--- src/rtl/mem_master_if.sv ---
// Command/response and memory-side signals of mem_master, grouped as one bundle.
// master = mem_master side; slave = host/memory side.
interface mem_master_if #(
  parameter int ADDR_W = 4,
  parameter int DATA_W = 32
);
  logic              cmd_valid;
  logic              cmd_ready;
  logic              cmd_wr;
  logic [ADDR_W-1:0] cmd_addr;
  logic [DATA_W-1:0] cmd_wdata;
  logic              rsp_valid;
  logic              rsp_ready;
  logic [DATA_W-1:0] rsp_rdata;
  logic              rsp_err;
  logic              mem_en;
  logic              mem_rw_en;
  logic              mem_rr_en;
  logic [ADDR_W-1:0] mem_addr;
  logic [DATA_W-1:0] mem_data_in;
  logic [DATA_W-1:0] mem_data_out;
  logic              mem_valid_out;

  modport master (
    input  cmd_valid, cmd_wr, cmd_addr, cmd_wdata, rsp_ready, mem_data_out, mem_valid_out,
    output cmd_ready, rsp_valid, rsp_rdata, rsp_err, mem_en, mem_rw_en, mem_rr_en,
           mem_addr, mem_data_in
  );

  modport slave (
    output cmd_valid, cmd_wr, cmd_addr, cmd_wdata, rsp_ready, mem_data_out, mem_valid_out,
    input  cmd_ready, rsp_valid, rsp_rdata, rsp_err, mem_en, mem_rw_en, mem_rr_en,
           mem_addr, mem_data_in
  );
endinterface

--- src/rtl/mem_master.sv ---
// Command FIFO + one-at-a-time initiator for the 16x32 register memory.
// Define MEM_MASTER_READBACK_EN to verify every write with a read-back compare.
module mem_master #(
  parameter int ADDR_W    = 4,
  parameter int DATA_W    = 32,
  parameter int CMD_DEPTH = 4
) (
  input  logic          clk,
  input  logic          rst,
  mem_master_if.master  bus,
  output logic          busy
);
  localparam int PTR_W = $clog2(CMD_DEPTH);
  localparam int CNT_W = PTR_W + 1;

  typedef enum logic [2:0] {
    IDLE,
    ISSUE_RD,
    CAPTURE,
    ISSUE_WR,
    RESP
`ifdef MEM_MASTER_READBACK_EN
    , VERIFY_RD,
    VERIFY_CMP
`endif
  } state_t;

  state_t state, state_nxt;

  logic              fifo_wr    [CMD_DEPTH];
  logic [ADDR_W-1:0] fifo_addr  [CMD_DEPTH];
  logic [DATA_W-1:0] fifo_wdata [CMD_DEPTH];
  logic [PTR_W-1:0]  wr_ptr, rd_ptr;
  logic [CNT_W-1:0]  count;
  logic              push, pop, fifo_empty;

  logic [ADDR_W-1:0] mem_addr_q;
  logic [DATA_W-1:0] mem_data_in_q;
  logic [DATA_W-1:0] rsp_rdata_q;
  logic              rsp_err_q;

  assign fifo_empty    = (count == '0);
  assign bus.cmd_ready = (count != CNT_W'(CMD_DEPTH));
  assign push          = bus.cmd_valid && bus.cmd_ready;
  assign pop           = (state == IDLE) && !fifo_empty;

  // Command FIFO: payload storage is not reset, only the pointers and count.
  always_ff @(posedge clk) begin
    if (push) begin
      fifo_wr[wr_ptr]    <= bus.cmd_wr;
      fifo_addr[wr_ptr]  <= bus.cmd_addr;
      fifo_wdata[wr_ptr] <= bus.cmd_wdata;
    end
  end

  always_ff @(posedge clk) begin
    if (rst) begin
      wr_ptr <= '0;
      rd_ptr <= '0;
      count  <= '0;
    end else begin
      if (push) wr_ptr <= wr_ptr + PTR_W'(1);
      if (pop)  rd_ptr <= rd_ptr + PTR_W'(1);
      case ({push, pop})
        2'b10:   count <= count + CNT_W'(1);
        2'b01:   count <= count - CNT_W'(1);
        default: count <= count;
      endcase
    end
  end

  // State register
  always_ff @(posedge clk) begin
    if (rst) state <= IDLE;
    else     state <= state_nxt;
  end

  // Next-state logic
  always_comb begin
    state_nxt = state;
    case (state)
      IDLE:     if (!fifo_empty) state_nxt = fifo_wr[rd_ptr] ? ISSUE_WR : ISSUE_RD;
      ISSUE_RD: state_nxt = CAPTURE;
      CAPTURE:  state_nxt = RESP;
`ifdef MEM_MASTER_READBACK_EN
      ISSUE_WR:   state_nxt = VERIFY_RD;
      VERIFY_RD:  state_nxt = VERIFY_CMP;
      VERIFY_CMP: state_nxt = RESP;
`else
      ISSUE_WR: state_nxt = RESP;
`endif
      RESP:     if (bus.rsp_ready) state_nxt = IDLE;
      default:  state_nxt = IDLE;
    endcase
  end

  // Outputs decoded from state; enables only exist in the issue states.
  always_comb begin
    bus.mem_en    = 1'b0;
    bus.mem_rr_en = 1'b0;
    bus.mem_rw_en = 1'b0;
    bus.rsp_valid = 1'b0;
    case (state)
      ISSUE_RD: begin
        bus.mem_en    = 1'b1;
        bus.mem_rr_en = 1'b1;
      end
      ISSUE_WR: begin
        bus.mem_en    = 1'b1;
        bus.mem_rw_en = 1'b1;
      end
`ifdef MEM_MASTER_READBACK_EN
      VERIFY_RD: begin
        bus.mem_en    = 1'b1;
        bus.mem_rr_en = 1'b1;
      end
`endif
      RESP:    bus.rsp_valid = 1'b1;
      default: ;
    endcase
    busy = !fifo_empty || (state != IDLE);
  end

  // Address/data are loaded on pop, i.e. on entry to the issue state, so they
  // hold the last issued value at all other times.
  always_ff @(posedge clk) begin
    if (rst) begin
      mem_addr_q    <= '0;
      mem_data_in_q <= '0;
      rsp_rdata_q   <= '0;
      rsp_err_q     <= 1'b0;
    end else begin
      if (pop) begin
        mem_addr_q <= fifo_addr[rd_ptr];
        if (fifo_wr[rd_ptr]) mem_data_in_q <= fifo_wdata[rd_ptr];
      end
      case (state)
        CAPTURE: begin
          rsp_rdata_q <= bus.mem_data_out;
          rsp_err_q   <= !bus.mem_valid_out;
        end
`ifdef MEM_MASTER_READBACK_EN
        VERIFY_CMP: begin
          rsp_rdata_q <= bus.mem_data_out;
          rsp_err_q   <= !bus.mem_valid_out || (bus.mem_data_out != mem_data_in_q);
        end
`else
        ISSUE_WR: begin
          rsp_rdata_q <= '0;
          rsp_err_q   <= 1'b0;
        end
`endif
        default: ;
      endcase
    end
  end

  assign bus.mem_addr    = mem_addr_q;
  assign bus.mem_data_in = mem_data_in_q;
  assign bus.rsp_rdata   = rsp_rdata_q;
  assign bus.rsp_err     = rsp_err_q;
endmodule

--- src/flat_wrapper.sv ---
// flat-port wrapper written by rule: the top's interface ports become plain ports
module mem_master_flat 
#(
  parameter int ADDR_W    = 4,
  parameter int DATA_W    = 32,
  parameter int CMD_DEPTH = 4
)
  (clk, rst, busy, bus_cmd_valid, bus_cmd_wr, bus_cmd_addr, bus_cmd_wdata, bus_rsp_ready, bus_mem_data_out, bus_mem_valid_out, bus_cmd_ready, bus_rsp_valid, bus_rsp_rdata, bus_rsp_err, bus_mem_en, bus_mem_rw_en, bus_mem_rr_en, bus_mem_addr, bus_mem_data_in);
  mem_master_if #(.ADDR_W(ADDR_W), .DATA_W(DATA_W)) bus_i ();
  input  logic clk;
  input  logic rst;
  output logic busy;
  input wire logic [$bits(bus_i.cmd_valid)-1:0] bus_cmd_valid;
  input wire logic [$bits(bus_i.cmd_wr)-1:0] bus_cmd_wr;
  input wire logic [$bits(bus_i.cmd_addr)-1:0] bus_cmd_addr;
  input wire logic [$bits(bus_i.cmd_wdata)-1:0] bus_cmd_wdata;
  input wire logic [$bits(bus_i.rsp_ready)-1:0] bus_rsp_ready;
  input wire logic [$bits(bus_i.mem_data_out)-1:0] bus_mem_data_out;
  input wire logic [$bits(bus_i.mem_valid_out)-1:0] bus_mem_valid_out;
  output wire logic [$bits(bus_i.cmd_ready)-1:0] bus_cmd_ready;
  output wire logic [$bits(bus_i.rsp_valid)-1:0] bus_rsp_valid;
  output wire logic [$bits(bus_i.rsp_rdata)-1:0] bus_rsp_rdata;
  output wire logic [$bits(bus_i.rsp_err)-1:0] bus_rsp_err;
  output wire logic [$bits(bus_i.mem_en)-1:0] bus_mem_en;
  output wire logic [$bits(bus_i.mem_rw_en)-1:0] bus_mem_rw_en;
  output wire logic [$bits(bus_i.mem_rr_en)-1:0] bus_mem_rr_en;
  output wire logic [$bits(bus_i.mem_addr)-1:0] bus_mem_addr;
  output wire logic [$bits(bus_i.mem_data_in)-1:0] bus_mem_data_in;
  assign bus_i.cmd_valid = bus_cmd_valid;
  assign bus_i.cmd_wr = bus_cmd_wr;
  assign bus_i.cmd_addr = bus_cmd_addr;
  assign bus_i.cmd_wdata = bus_cmd_wdata;
  assign bus_i.rsp_ready = bus_rsp_ready;
  assign bus_i.mem_data_out = bus_mem_data_out;
  assign bus_i.mem_valid_out = bus_mem_valid_out;
  assign bus_cmd_ready = bus_i.cmd_ready;
  assign bus_rsp_valid = bus_i.rsp_valid;
  assign bus_rsp_rdata = bus_i.rsp_rdata;
  assign bus_rsp_err = bus_i.rsp_err;
  assign bus_mem_en = bus_i.mem_en;
  assign bus_mem_rw_en = bus_i.mem_rw_en;
  assign bus_mem_rr_en = bus_i.mem_rr_en;
  assign bus_mem_addr = bus_i.mem_addr;
  assign bus_mem_data_in = bus_i.mem_data_in;
  mem_master #(.ADDR_W(ADDR_W), .DATA_W(DATA_W), .CMD_DEPTH(CMD_DEPTH)) u_core (.clk(clk), .rst(rst), .bus(bus_i), .busy(busy));
endmodule
--- config.mk ---
export PLATFORM = ihp-sg13g2
export DESIGN_NAME = mem_master_flat
export DESIGN_NICKNAME = d
export VERILOG_FILES = /design/src/rtl/mem_master_if.sv /design/src/rtl/mem_master.sv /design/src/flat_wrapper.sv
export SDC_FILE = /design/constraint.sdc
export NUM_CORES = 1
export LEC_CHECK = 0
export BUFFER_PORTS_ARGS = -buffer_cell sg13g2_buf_2
export CAP_MARGIN = 40
export CORE_MARGIN = 17
export CORE_UTILIZATION = 57
export DETAILED_ROUTE_END_ITERATION = 10
export PLACE_DENSITY = 0.85
export SLEW_MARGIN = 20
export SYNTH_ARGS = -nofsm -noshare
export SYNTH_HDL_FRONTEND = slang
export SYNTH_SLANG_ARGS = --single-unit
--- constraint.sdc ---
create_clock -name clk -period 1.1 [get_ports clk]
set_input_delay 0 -clock clk [delete_from_list [all_inputs] [get_ports clk]]
set_output_delay 0 -clock clk [all_outputs]
set_load 0.02 [all_outputs]
# == Yosys cells after proc, flatten, opt, wreduce, memory -nomap -nowiden ==
# Memories as Yosys holds them, arrays and structs flattened. A register that Yosys moved wholly into a read port is not among the register bits.
# Cells that the tools add are included.
# word_totals
memories,3
regBits,43
ramBits,148
elab_cells,51
input_bits,74
# memory_table
name,depth,width,rd,rd_ports_with_merged_regs,wr,line,source
u_core.fifo_wdata,4,32,1,1,1,mem_master.sv:32,logic [DATA_W-1:0] fifo_wdata [CMD_DEPTH];
u_core.fifo_addr,4,4,1,1,1,mem_master.sv:31,logic [ADDR_W-1:0] fifo_addr [CMD_DEPTH];
u_core.fifo_wr,4,1,1,1,1,mem_master.sv:30,logic fifo_wr [CMD_DEPTH];
# classes
n_reduce_logical,14
n_addsub,4
muxes,15
n_eq_ne,9
# ops
cell,n
$pmux W32 S2,1
$pmux W3 S4,1
$eq A3 B2 Y1 const B,2
$logic_not A3 Y1,2
$mux W1,6
$mux W2,3
$mux W3,2
$pmux W3 S2,1
$add A2 B1 Y2 const B,2
$ne A2 B2 Y1 const B,2
$reduce_and A2 Y1,2
$reduce_bool A2 Y1,2
$reduce_or A2 Y1,2
$add A3 B1 Y3 const B,1
$eq A3 B1 Y1 const B,1
$eq A3 B3 Y1 const B,1
$ne A3 B3 Y1 const B,1
$reduce_bool A3 Y1,1
$sub A3 B1 Y3 const B,1
$eq A2 B1 Y1 const B,1
$eq A2 B2 Y1 const B,1
$logic_and A1 B1 Y1,2
$logic_not A1 Y1,2
$pmux W1 S2,1
$logic_or A1 B1 Y1,1

# == Depth between registers and ports, before layout ==
# Gate-level depths: netlist of run 1.
# depth
word_depth,5
mapped_depth,8

# == Least setup slack after synthesis of run 1 ==
# Ideal clock, no wire load.
# synth_timing
path_kind,register to register
start,register u_core.count[0]
end,memory u_core.fifo_wdata[1][15]
required_ps,982
path_buffers,4
stages_incl_launch_ff,9
synth_period_minus_slack_ps,1022
arrival_ps,904
slack_ps,78
setup_time_ps,118
path_cell_list,dfrbpq_1 > buf_16 > nor2_2 > a21oi_2 > nand3b_1 > buf_4 > buf_16 > buf_16 > mux2_1
# synth_between
elab_chain_len,4
# synth_lines
element,line,source
"start, declared",mem_master.sv:34,logic [CNT_W-1:0] count;
"start signal, assigned",mem_master.sv:65,2'b10: count <= count + CNT_W'(1);
"start signal, assigned",mem_master.sv:66,2'b01: count <= count - CNT_W'(1);
"start signal, assigned",mem_master.sv:67,default: count <= count;
$ne A3 B3 Y1,mem_master.sv:43,assign bus.cmd_ready = (count != CNT_W'(CMD_DEPTH));
$logic_and A1 B1 Y1,mem_master.sv:44,assign push = bus.cmd_valid && bus.cmd_ready;
$mux W1,mem_master.sv:49,if (push) begin
$mux W1 (not written as such),mem_master.sv:52,fifo_wdata[wr_ptr] <= bus.cmd_wdata;
"end, declared",mem_master.sv:32,
# Every way passes these cells.

==> metrics, run 1 <==
status=complete, but fails checks; failing checks=setup timing; Starting DRT DRC Count=387; WHS=0.267 ns; Fill cells=1094; Post-DP HPWL=24900 um; Power Internal=22.4 mW; Tcrit/Tclk final=1.02; Root Buffer=buf_8; register area=11200 um^2; Max FO, Critical Path=8; vias per cell=5.72; overall power=28.0 mW; final setup margin=-0.0213 ns; # Taps=0; Cells after Synth=743; share of cells above drive strength 1=0.219; Gate power share=0.204; Synth Warn #=1; final design area excluding fillers=25100 um^2; area of the multi-input gates=6500 um^2; die height=216 um; Post-Route WL=38200 um; Post-Syn Area=18900 um^2; Area Growth Syn to Fin=32.6%; Final Wtd Congestion=0.553; first-pass GRT wire length=57200 um; Area after DPL=21700 um^2; Synth Register Bits=229; worst vdd ir=13.6 mV; Netlist cell types=33; Arr. time, crit path=1.27 ns; clk buf depth=3; maximum clock frequency=892 MHz; mean routed wirelength per cell=29.8 um; Final Max Tran Viols=0; critical path type=flop to flop; max_cap viols=0; Final #Nets=1355; Die X=216 um; Die ar.=46700 um^2; initial core utilization=0.587; Final Critical Period=1.12 ns; total CTS buffers=38; Total GRT Usage=0.105; vias in the first global route=7787; power share of the sequential group=0.535; RSZ-0062 raised after global routing=yes; number of antenna violations at the first check in global routing=0; Min-Delay Path Class=input port to flop; Sink Count=229; H-tree levels=3; Antenna Violating Nets Remaining=0; Clock power frac=0.262; largest net degree at the start of global routing=9; max-fanout violation count=0; Rows=47; syn_area_per_cell=25.5 um^2; total congestion overflow=0; Worst Path Required=1.25 ns; Core ar.=32200 um^2; Slew headroom=0.914; Clk pin slew, worst setup/hold paths=0.02 ns; # IOs=149; crit end category=flop; Final Setup Violations=1; routed vias=7340; I/O Buffers=148; Sw Share=0.202; Worst setup SP type=flop; register area share after synthesis=0.593; Worst Tran Pin Value=0.215 ns; CTS tree=built; PwrDens=1120 nW/um^2; diode count=0; Leakage Power=689 nW; sum of negative setup slack=-0.0213 ns; clock skew=0.00676 ns; DRC viols=0; NetSw=5.67 mW; Final Hold Fails=0; First-pass DRT Iterations=4; later-pin clock latency in the skew report=0.29 ns
[synthesized netlist by cell type, drive strengths merged]
cell,number,share of area
nor4,2,0.0012
nor2b,4,0.0019
o21ai,4,0.0019
nor3,7,0.0041
nand3,5,0.0024
xor2,1,0.00077
mux4,37,0.075
a221oi,1,0.00077
xnor2,2,0.0015
and2,2,0.00096
nand2,109,0.042
or3,1,0.00077
nand3b,34,0.023
buf,61,0.063
dfrbpq,229,0.59
nor2,9,0.0036
or2,1,0.00058
and3,2,0.0013
nand2b,2,0.00096
a21oi,76,0.037
mux2,148,0.14
tiehi,1,0.00038
inv,5,0.0015
[state kept, by name, summed over array words and instances (netlist names), named ones only]
register and count:
u_core.fifo_wdata 128, u_core.bus.mem_data_in 32, u_core.bus.rsp_rdata 32, u_core.fifo_addr 16, u_core.bus.mem_addr 4, u_core.fifo_wr 4
u_core.count 3, u_core.state 3, u_core.rd_ptr 2, u_core.wr_ptr 2, u_core.bus.rsp_err 1
[through the flow]
stage               setup slack (ns)   util  cells
floorplan                     0.0782      -    971
global placement             -0.0195  0.674   1149
detailed placement           -0.0653  0.674   1149
CTS                          0.00927  0.768   1275
global route                  -0.109  0.778   1283
finish                       -0.0213  0.778   1283
[power by group through the flow]
| stage | sequential [mW] | combinational, mW | clock (mW) |
|---|---|---|---|
| after floorplan | 15.0 | 3.82 | 0 |
| after global placement | 14.9 | 5.01 | 0 |
| after detailed placement | 15.0 | 5.12 | 0 |
| after CTS | 15.0 | 5.40 | 7.35 |
| after global routing | 15.1 | 6.08 | 7.64 |
| final | 15.0 | 5.71 | 7.34 |
[cells in the final DEF (no fill, tap or decap)]
| cell | Yosys | layout |
|---|---|---|
| a21oi_1 | 75 | 71 |
| a21oi_2 | 1 | 5 |
| a221oi_1 | 1 | 1 |
| and2_1 | 2 | 1 |
| and2_2 | 0 | 1 |
| and3_1 | 2 | 1 |
| and3_2 | 0 | 1 |
| buf_1 | 16 | 47 |
| buf_16 | 13 | 35 |
| buf_2 | 11 | 171 |
| buf_4 | 12 | 14 |
| buf_8 | 9 | 33 |
| dfrbpq_1 | 229 | 226 |
| dfrbpq_2 | 0 | 3 |
| dlygate4sd3_1 | 0 | 73 |
| inv_1 | 4 | 3 |
| inv_2 | 1 | 2 |
| mux2_1 | 140 | 140 |
| mux2_2 | 8 | 8 |
| mux4_1 | 37 | 37 |
| nand2_1 | 108 | 108 |
| nand2_2 | 1 | 1 |
| nand2b_1 | 2 | 2 |
| nand3_1 | 5 | 5 |
| nand3b_1 | 34 | 34 |
| nor2_1 | 8 | 8 |
| nor2_2 | 1 | 1 |
| nor2b_1 | 4 | 3 |
| nor2b_2 | 0 | 1 |
| nor3_1 | 5 | 4 |
| nor3_2 | 2 | 3 |
| nor4_1 | 2 | 2 |
| o21ai_1 | 4 | 4 |
| or2_2 | 1 | 1 |
| or3_2 | 1 | 1 |
| tiehi | 1 | 229 |
| xnor2_1 | 2 | 2 |
| xor2_1 | 1 | 1 |
[per-layer routing]
metal | part of all wire | wire length [um] | vias up | GRT usage
Metal1 | - | - | 3699 | -
Metal2 | 0.55 | 21100 | 3449 | 0.271
Metal3 | 0.42 | 15900 | 187 | 0.160
Metal4 | 0.031 | 1180 | 5 | 0.000280
Metal5 | 0.00026 | 10 | - | 0
[timing repair]
| item | 4_1_cts | 5_1_grt |
|---|---|---|
| gates resized for setup | 9 | 40 |
| setup buffers | 11 | 11 |
| endpoints found under the hold margin | 184 | 0 |
| pin swaps | 3 | 6 |
| hold buffers | 73 | 0 |
| endpoints found under the setup margin | 102 | 180 |
[path summary, 6_finish.rpt]
check / start / to / slack, ns / cells after the start
hold / removal: bus_mem_data_out[26] / u_core.bus.rsp_rdata[26]$_SDFFE_PP0P_ / 0.27 / 4
setup / recovery: flop / u_core.bus.mem_data_in[28]$_SDFFE_PP0P_ / -0.02 / 6
hold reg to reg: u_core.bus.rsp_rdata[4]$_SDFFE_PP0P_ / u_core.bus.rsp_rdata[4]$_SDFFE_PP0P_ / 0.29 / 2
setup reg to reg: flop / u_core.bus.mem_data_in[28]$_SDFFE_PP0P_ / -0.02 / 6
[kinds of logic (layout without fill, tap and decap cells)]
group                     after synthesis  in the layout  synth area share
DFF                                   229            229             0.593
muxes                                 185            185             0.217
and+or+nand+nor                       178            178            0.0827
AOI/OAI and AO/OA                      81             81            0.0394
buffers and inverters                  66            378            0.0646
xor gates and xnor gates                3              3           0.00230
other                                   1            229          0.000384
[critical path: stages (launching register included)]
cell	delay (ns)
dfrbpq_1	0.21
mux4_1	0.27
nand3_1	0.08
buf_1	0.08
buf_2	0.13
nand2_1	0.09
a21oi_1	0.12
[cell type report]
| type | count | share of cell area |
|---|---|---|
| Tie cell | 229 | 0.0663 |
| Sequential cell | 229 | 0.448 |
| Timing Repair Buffer | 331 | 0.158 |
| Inverter | 5 | 0.00123 |
| Multi-Input combinational cell | 447 | 0.259 |
| Clock buffer | 42 | 0.0673 |
Note: power is estimated with default switching activity, not from simulation.
==> inputs of run 2 (changes only) <==
--- a/config.mk
+++ b/config.mk
@@ -5,11 +5,11 @@
 export SDC_FILE = /design/constraint.sdc
 export NUM_CORES = 1
 export LEC_CHECK = 0
-export BUFFER_PORTS_ARGS = -buffer_cell sg13g2_buf_2
 export CAP_MARGIN = 40
 export CORE_MARGIN = 17
-export CORE_UTILIZATION = 57
+export CORE_UTILIZATION = 62
 export DETAILED_ROUTE_END_ITERATION = 10
+export DONT_BUFFER_PORTS = 1
 export PLACE_DENSITY = 0.85
 export SLEW_MARGIN = 20
 export SYNTH_ARGS = -nofsm -noshare
==> metrics, run 2 (synthesized netlist as in run 1, its figures left out) <==
status=complete, but fails checks; failing checks=hold timing; PwrDens=1190 nW/um^2 (+6.3%); Final #Nets=1153 (-15%); # Taps=0 (unchanged); Die ar.=43500 um^2 (-6.8%); Area Growth Syn to Fin=21.7%; Clk pin slew, worst setup/hold paths=0.02 ns (about the same); Post-DP HPWL=23400 um (-6.0%); CTS tree=built; Final Critical Period=1.07 ns (-0.0515 ns); Antenna Violating Nets Remaining=0 (unchanged); NetSw=5.31 mW (-6.4%); Fill cells=1017 (-7.0%); later-pin clock latency in the skew report=0.29 ns (about the same); overall power=27.3 mW (-2.5%); Min-Delay Path Class=input port to flop; I/O Buffers=0 (-100%); H-tree levels=3 (unchanged); Arr. time, crit path=1.23 ns (-0.04 ns); max reg flops=128 (unchanged); number of antenna violations at the first check in global routing=0 (unchanged); Worst Path Required=1.27 ns (+0.02 ns); Tcrit/Tclk final=0.973 (-0.0468); Starting DRT DRC Count=236 (-39%); Max FO, Critical Path=6 (-2); mean routed wirelength per cell=29.7 um (-0.24%); final design area excluding fillers=23000 um^2 (-8.2%); first-pass GRT wire length=48800 um (-15%); Worst setup SP type=flop; Sw Share=0.194 (-0.00813); Area after DPL=20500 um^2 (-5.9%); R2R setup slack=0.03 ns (+0.05 ns); clk buf depth=3 (unchanged); Core ar.=29600 um^2 (-8.1%); RSZ-0062 raised after global routing=yes; Root Buffer=buf_8; crit end category=flop; worst vdd ir=16.7 mV (+22%); # IOs=149 (unchanged); Slew headroom=0.876 (-0.0387); Most flops, register=u_core.fifo_wdata; Rows=45 (-4.3%); total CTS buffers=38 (unchanged); most frequent cells in the layout=229 x tiehi, 224 x dfrbpq_1, 140 x mux2_1; CTS Hold Bufs=40 (-45%); Post-Route WL=32100 um (-16%); Sink Count=229 (unchanged); clock skew=0.00468 ns (-0.00208 ns); vias per cell=5.77 (+0.87%); Final Wtd Congestion=0.473 (-14%); vias in the first global route=6749 (-13%); Worst Tran Pin Value=0.312 ns (+0.0969 ns); WHS=-0.229 ns (-0.496 ns); largest net degree at the start of global routing=81 (+72); max_cap viols=0 (unchanged); Final Hold Fails=81 (+81); die height=209 um (-3.5%); DRC viols=0 (unchanged); Die X=209 um (-3.5%); routed vias=6238 (-15%); Final Setup Violations=0 (-1); maximum clock frequency=935 MHz (+4.8%); Gate power share=0.176 (-0.028); Power Internal=22.0 mW (-1.5%); share of cells above drive strength 1=0.130 (-0.0886); critical path type=flop to flop; diode count=0 (unchanged); Leakage Power=617 nW (-11%); Clock power frac=0.266 (+0.004); initial core utilization=0.638 (+0.0514); First-pass DRT Iterations=4 (unchanged); commonest non-fill, non-tap cell in the layout=tiehi; power share of the sequential group=0.558 (+0.023); Final Max Tran Viols=0 (unchanged); total congestion overflow=0 (unchanged); max-fanout violation count=0 (unchanged); Total GRT Usage=0.0975 (-0.00726)
[run 2: path summary, 6_finish.rpt]
check                                                            end                          from  cells past startpoint
worst max register to register     u_core.fifo_wdata[3][6]$_DFFE_PP_  u_core.count[0]$_SDFFE_PP0P_                      7
worst max-delay path               u_core.fifo_wdata[3][6]$_DFFE_PP_  u_core.count[0]$_SDFFE_PP0P_                      7
worst min-delay path            u_core.bus.rsp_rdata[9]$_SDFFE_PP0P_                           rst                      1
worst min register to register          u_core.state[1]$_SDFFE_PP0P_  u_core.state[1]$_SDFFE_PP0P_                      1
[run 2: timing repair]
item	CTS	global route
hold endpoints to repair	229	81
gates resized for setup	6	35
setup buffers	3	5
pin swaps	3	6
setup endpoints to repair	19	137
[run 2: layout make-up]
type,count,area (um^2),share of cell area
tie cells,229,1660,0.0722
multi-input cells,447,6520,0.284
repair buffers,129,1880,0.0816
inverters,5,29.0,0.00126
clock buffers,42,1690,0.0733
flip-flops and latches,229,11200,0.488
[run 2: layer usage]
metal	part of all wire	GRT usage	up-vias	routed length [um]
Metal5	0	0	-	0
Metal4	0.0075	0	0	240
Metal3	0.42	0.151	53	13600
Metal2	0.57	0.249	2884	18300
Metal1	-	-	3301	-
[run 2: stage by stage]
step / setup slack, ns / setup TNS (ns) / util / std cells
5_1_grt: -0.0182 / -0.0503 / 0.776 / 1081
3_5_place_dp: -0.0502 / -0.354 / 0.690 / 994
2_1_floorplan: 0.0782 / 0 / - / 971
3_3_place_gp: -0.00917 / -0.0362 / 0.690 / 994
6_report: 0.0301 / 0 / 0.776 / 1081
4_1_cts: 0.00234 / 0 / 0.771 / 1078
[run 2: critical path, cell delays in order, from the launching register on]
cell,delay [ns]
dfrbpq_2,0.19
nor2_2,0.08
a21oi_2,0.09
nand3_1,0.06
buf_4,0.11
buf_4,0.11
buf_4,0.13
mux2_1,0.17
[run 2: power by group through the flow]
stage,clock network (mW),logic (mW),registers [mW]
6_report,7.28,4.80,15.3
2_1_floorplan,0,3.82,15.0
5_1_grt,7.62,5.15,15.4
3_3_place_gp,0,4.33,15.3
3_5_place_dp,0,4.43,15.4
4_1_cts,7.32,4.67,15.3
==> inputs of run 3 (changes only) <==
--- a/config.mk
+++ b/config.mk
@@ -10,7 +10,7 @@
 export CORE_UTILIZATION = 62
 export DETAILED_ROUTE_END_ITERATION = 10
 export DONT_BUFFER_PORTS = 1
-export PLACE_DENSITY = 0.85
+export PLACE_DENSITY = 0.84
 export SLEW_MARGIN = 20
 export SYNTH_ARGS = -nofsm -noshare
 export SYNTH_HDL_FRONTEND = slang
==> metrics, run 3 (synthesized netlist as in run 1, its figures left out) <==
status=complete, but fails checks; failing checks=fanout limit; max reg flops=128 (unchanged); later-pin clock latency in the skew report=0.29 ns (about the same); vias in the first global route=6721 (-0.41%); FF-to-FF End=u_core.fifo_wr[0]$_DFFE_PP_; maximum clock frequency=917 MHz (-1.9%); initial core utilization=0.638 (unchanged); R2R setup slack=0.009 ns (-0.02 ns); number of antenna violations at the first check in global routing=0 (unchanged); # Taps=0 (unchanged); NetSw=5.46 mW (+2.7%); Reg2Reg Depth=6 (-1); H-tree levels=3 (unchanged); hold path cells=4 (+3); Core ar.=29600 um^2 (unchanged); Sw Share=0.197 (+0.00235); vias per cell=5.90 (+2.3%); Hold Path Origin=bus_cmd_valid; Worst Hold Endpoint=u_core.count[0]$_SDFFE_PP0P_; Clock power frac=0.264 (-0.002); first-pass GRT wire length=48500 um (-0.58%); critical path type=flop to flop; Area Growth Syn to Fin=26.8%; RSZ-0062 raised after global routing=yes; Final Setup Violations=0 (unchanged); # IOs=149 (unchanged); Worst Path Required=1.27 ns (about the same); CTS tree=built; Arr. time, crit path=1.26 ns (+0.03 ns); Max FO, Critical Path=6 (unchanged); I/O Buffers=0 (unchanged); Antenna Violating Nets Remaining=0 (unchanged); Die X=209 um (unchanged); commonest non-fill, non-tap cell in the layout=tiehi; routed vias=6674 (+7.0%); pre-CTS setup slack=-0.0694 ns (-0.0192 ns); diode count=0 (unchanged); crit end category=flop; worst reg2reg path startpoint=u_core.count[1]$_SDFFE_PP0P_; Die ar.=43500 um^2 (unchanged); Final Critical Period=1.09 ns (+0.0208 ns); Worst Tran Pin Value=0.205 ns (-0.106 ns); worst vdd ir=11.2 mV (-33%); most frequent cells in the layout=229 x tiehi, 225 x dfrbpq_1, 140 x mux2_1; Root Buffer=buf_8; clk buf depth=3 (unchanged); clock skew=0.00969 ns (+0.00501 ns); Clk pin slew, worst setup/hold paths=0.03 ns (about the same); Worst setup SP type=flop; total CTS buffers=38 (unchanged); die height=209 um (unchanged); max-fanout violation count=1 (+1); Tcrit/Tclk final=0.992 (+0.0189); largest net degree at the start of global routing=81 (unchanged); Post-DP HPWL=23500 um (+0.40%); power share of the sequential group=0.550 (-0.008); Power Internal=22.3 mW (+1.2%); final setup margin=0.00932 ns (-0.0208 ns); share of cells above drive strength 1=0.133 (+0.00219); Final Hold Fails=0 (-100%); Total GRT Usage=0.0966 (-0.000948); Leakage Power=585 nW (-5.1%); total congestion overflow=0 (unchanged); Gate power share=0.186 (+0.010); crit path launch=u_core.count[1]$_SDFFE_PP0P_; DRC viols=0 (unchanged); Final #Nets=1203 (+4.3%); Most flops, register=u_core.fifo_wdata; Starting DRT DRC Count=329 (+39%); Post-Route WL=34000 um (+5.8%); Final Max Tran Viols=0 (unchanged); PwrDens=1160 nW/um^2 (-2.6%); Final Wtd Congestion=0.471 (-0.42%); Sink Count=229 (unchanged); First-pass DRT Iterations=4 (unchanged); Rows=45 (unchanged); WHS=0.0459 ns (+0.275 ns); Min-Delay Path Class=input port to flop; mean routed wirelength per cell=30.1 um (+1.2%); max_cap viols=0 (unchanged); Slew headroom=0.918 (+0.0425)
==> run 3: cell types whose count changed in the layout (fill, tap and decap cells not counted), sizes merged <==
cell	before	now
dlygate4sd3	38	73
buf	133	148
==> run 3: worst max-delay path: stages (launching register included) <==
cell	delay [ns]
dfrbpq_2	0.20
or2_2	0.10
o21ai_1	0.10
nor3_2	0.17
buf_8	0.14
buf_1	0.10
mux2_1	0.16
==> run 3: per-layer routing <==
metal,vias up,share of wire,global-route usage,wire [um]
Metal2,3100,0.55,0.247,18900
Metal5,-,0.00076,0,26
Metal4,2,0.029,0.000307,979
Metal3,158,0.42,0.150,14100
Metal1,3414,-,-,-
==> run 3: what timing repair did <==
action,CTS,global route
hold buffers,38,36
setup buffers,2,14
hold endpoints to repair,229,81
resized for setup,10,59
pin swaps,2,21
endpoints found under the setup margin,57,144
==> run 3: worst max path at each step <==
stage                                                    endpoint  slack (ns)  cells after the start
after floorplan                u_core.fifo_wdata[1][15]$_DFFE_PP_        0.08                      8
after global placement    u_core.bus.mem_data_in[17]$_SDFFE_PP0P_       -0.04                      6
after detailed placement  u_core.bus.mem_data_in[17]$_SDFFE_PP0P_       -0.07                      6
after CTS                      u_core.fifo_wdata[2][11]$_DFFE_PP_       0.001                      6
after global routing        u_core.bus.rsp_rdata[23]$_SDFFE_PP0P_       -0.05                      6
final                                 u_core.fifo_wr[0]$_DFFE_PP_       0.009                      6
==> run 3: metrics by stage <==
stage | total power [mW] | cells | TNS [ns] | util | area [um^2]
final | 27.8 | 1131 | 0 | 0.809 | 24000
after global routing | 28.6 | 1131 | -1.28 | 0.809 | 24000
after CTS | 27.3 | 1081 | 0 | 0.771 | 22900
after detailed placement | 19.8 | 999 | -0.897 | 0.691 | 20500
after global placement | 19.6 | 999 | -0.697 | 0.691 | 20500
after floorplan | 18.8 | 971 | 0 | - | 20600
==> run 3: layout make-up <==
| type | instances | area (um^2) |
|---|---|---|
| clock buffers | 42 | 1690 |
| fillers | 927 | 5670 |
| inverters | 5 | 29.0 |
| multi-input cells | 447 | 6560 |
| flip-flops and latches | 229 | 11200 |
| tie cells | 229 | 1660 |
| repair buffers | 179 | 2810 |
==> run 3: power groups by stage <==
stage          Clock [mW]  Sequential, mW  Combinational, mW
4_1_cts              7.36            15.3               4.63
6_report             7.32            15.3               5.16
3_3_place_gp            0            15.3               4.34
5_1_grt              7.64            15.5               5.52
3_5_place_dp            0            15.4               4.44
2_1_floorplan           0            15.0               3.82
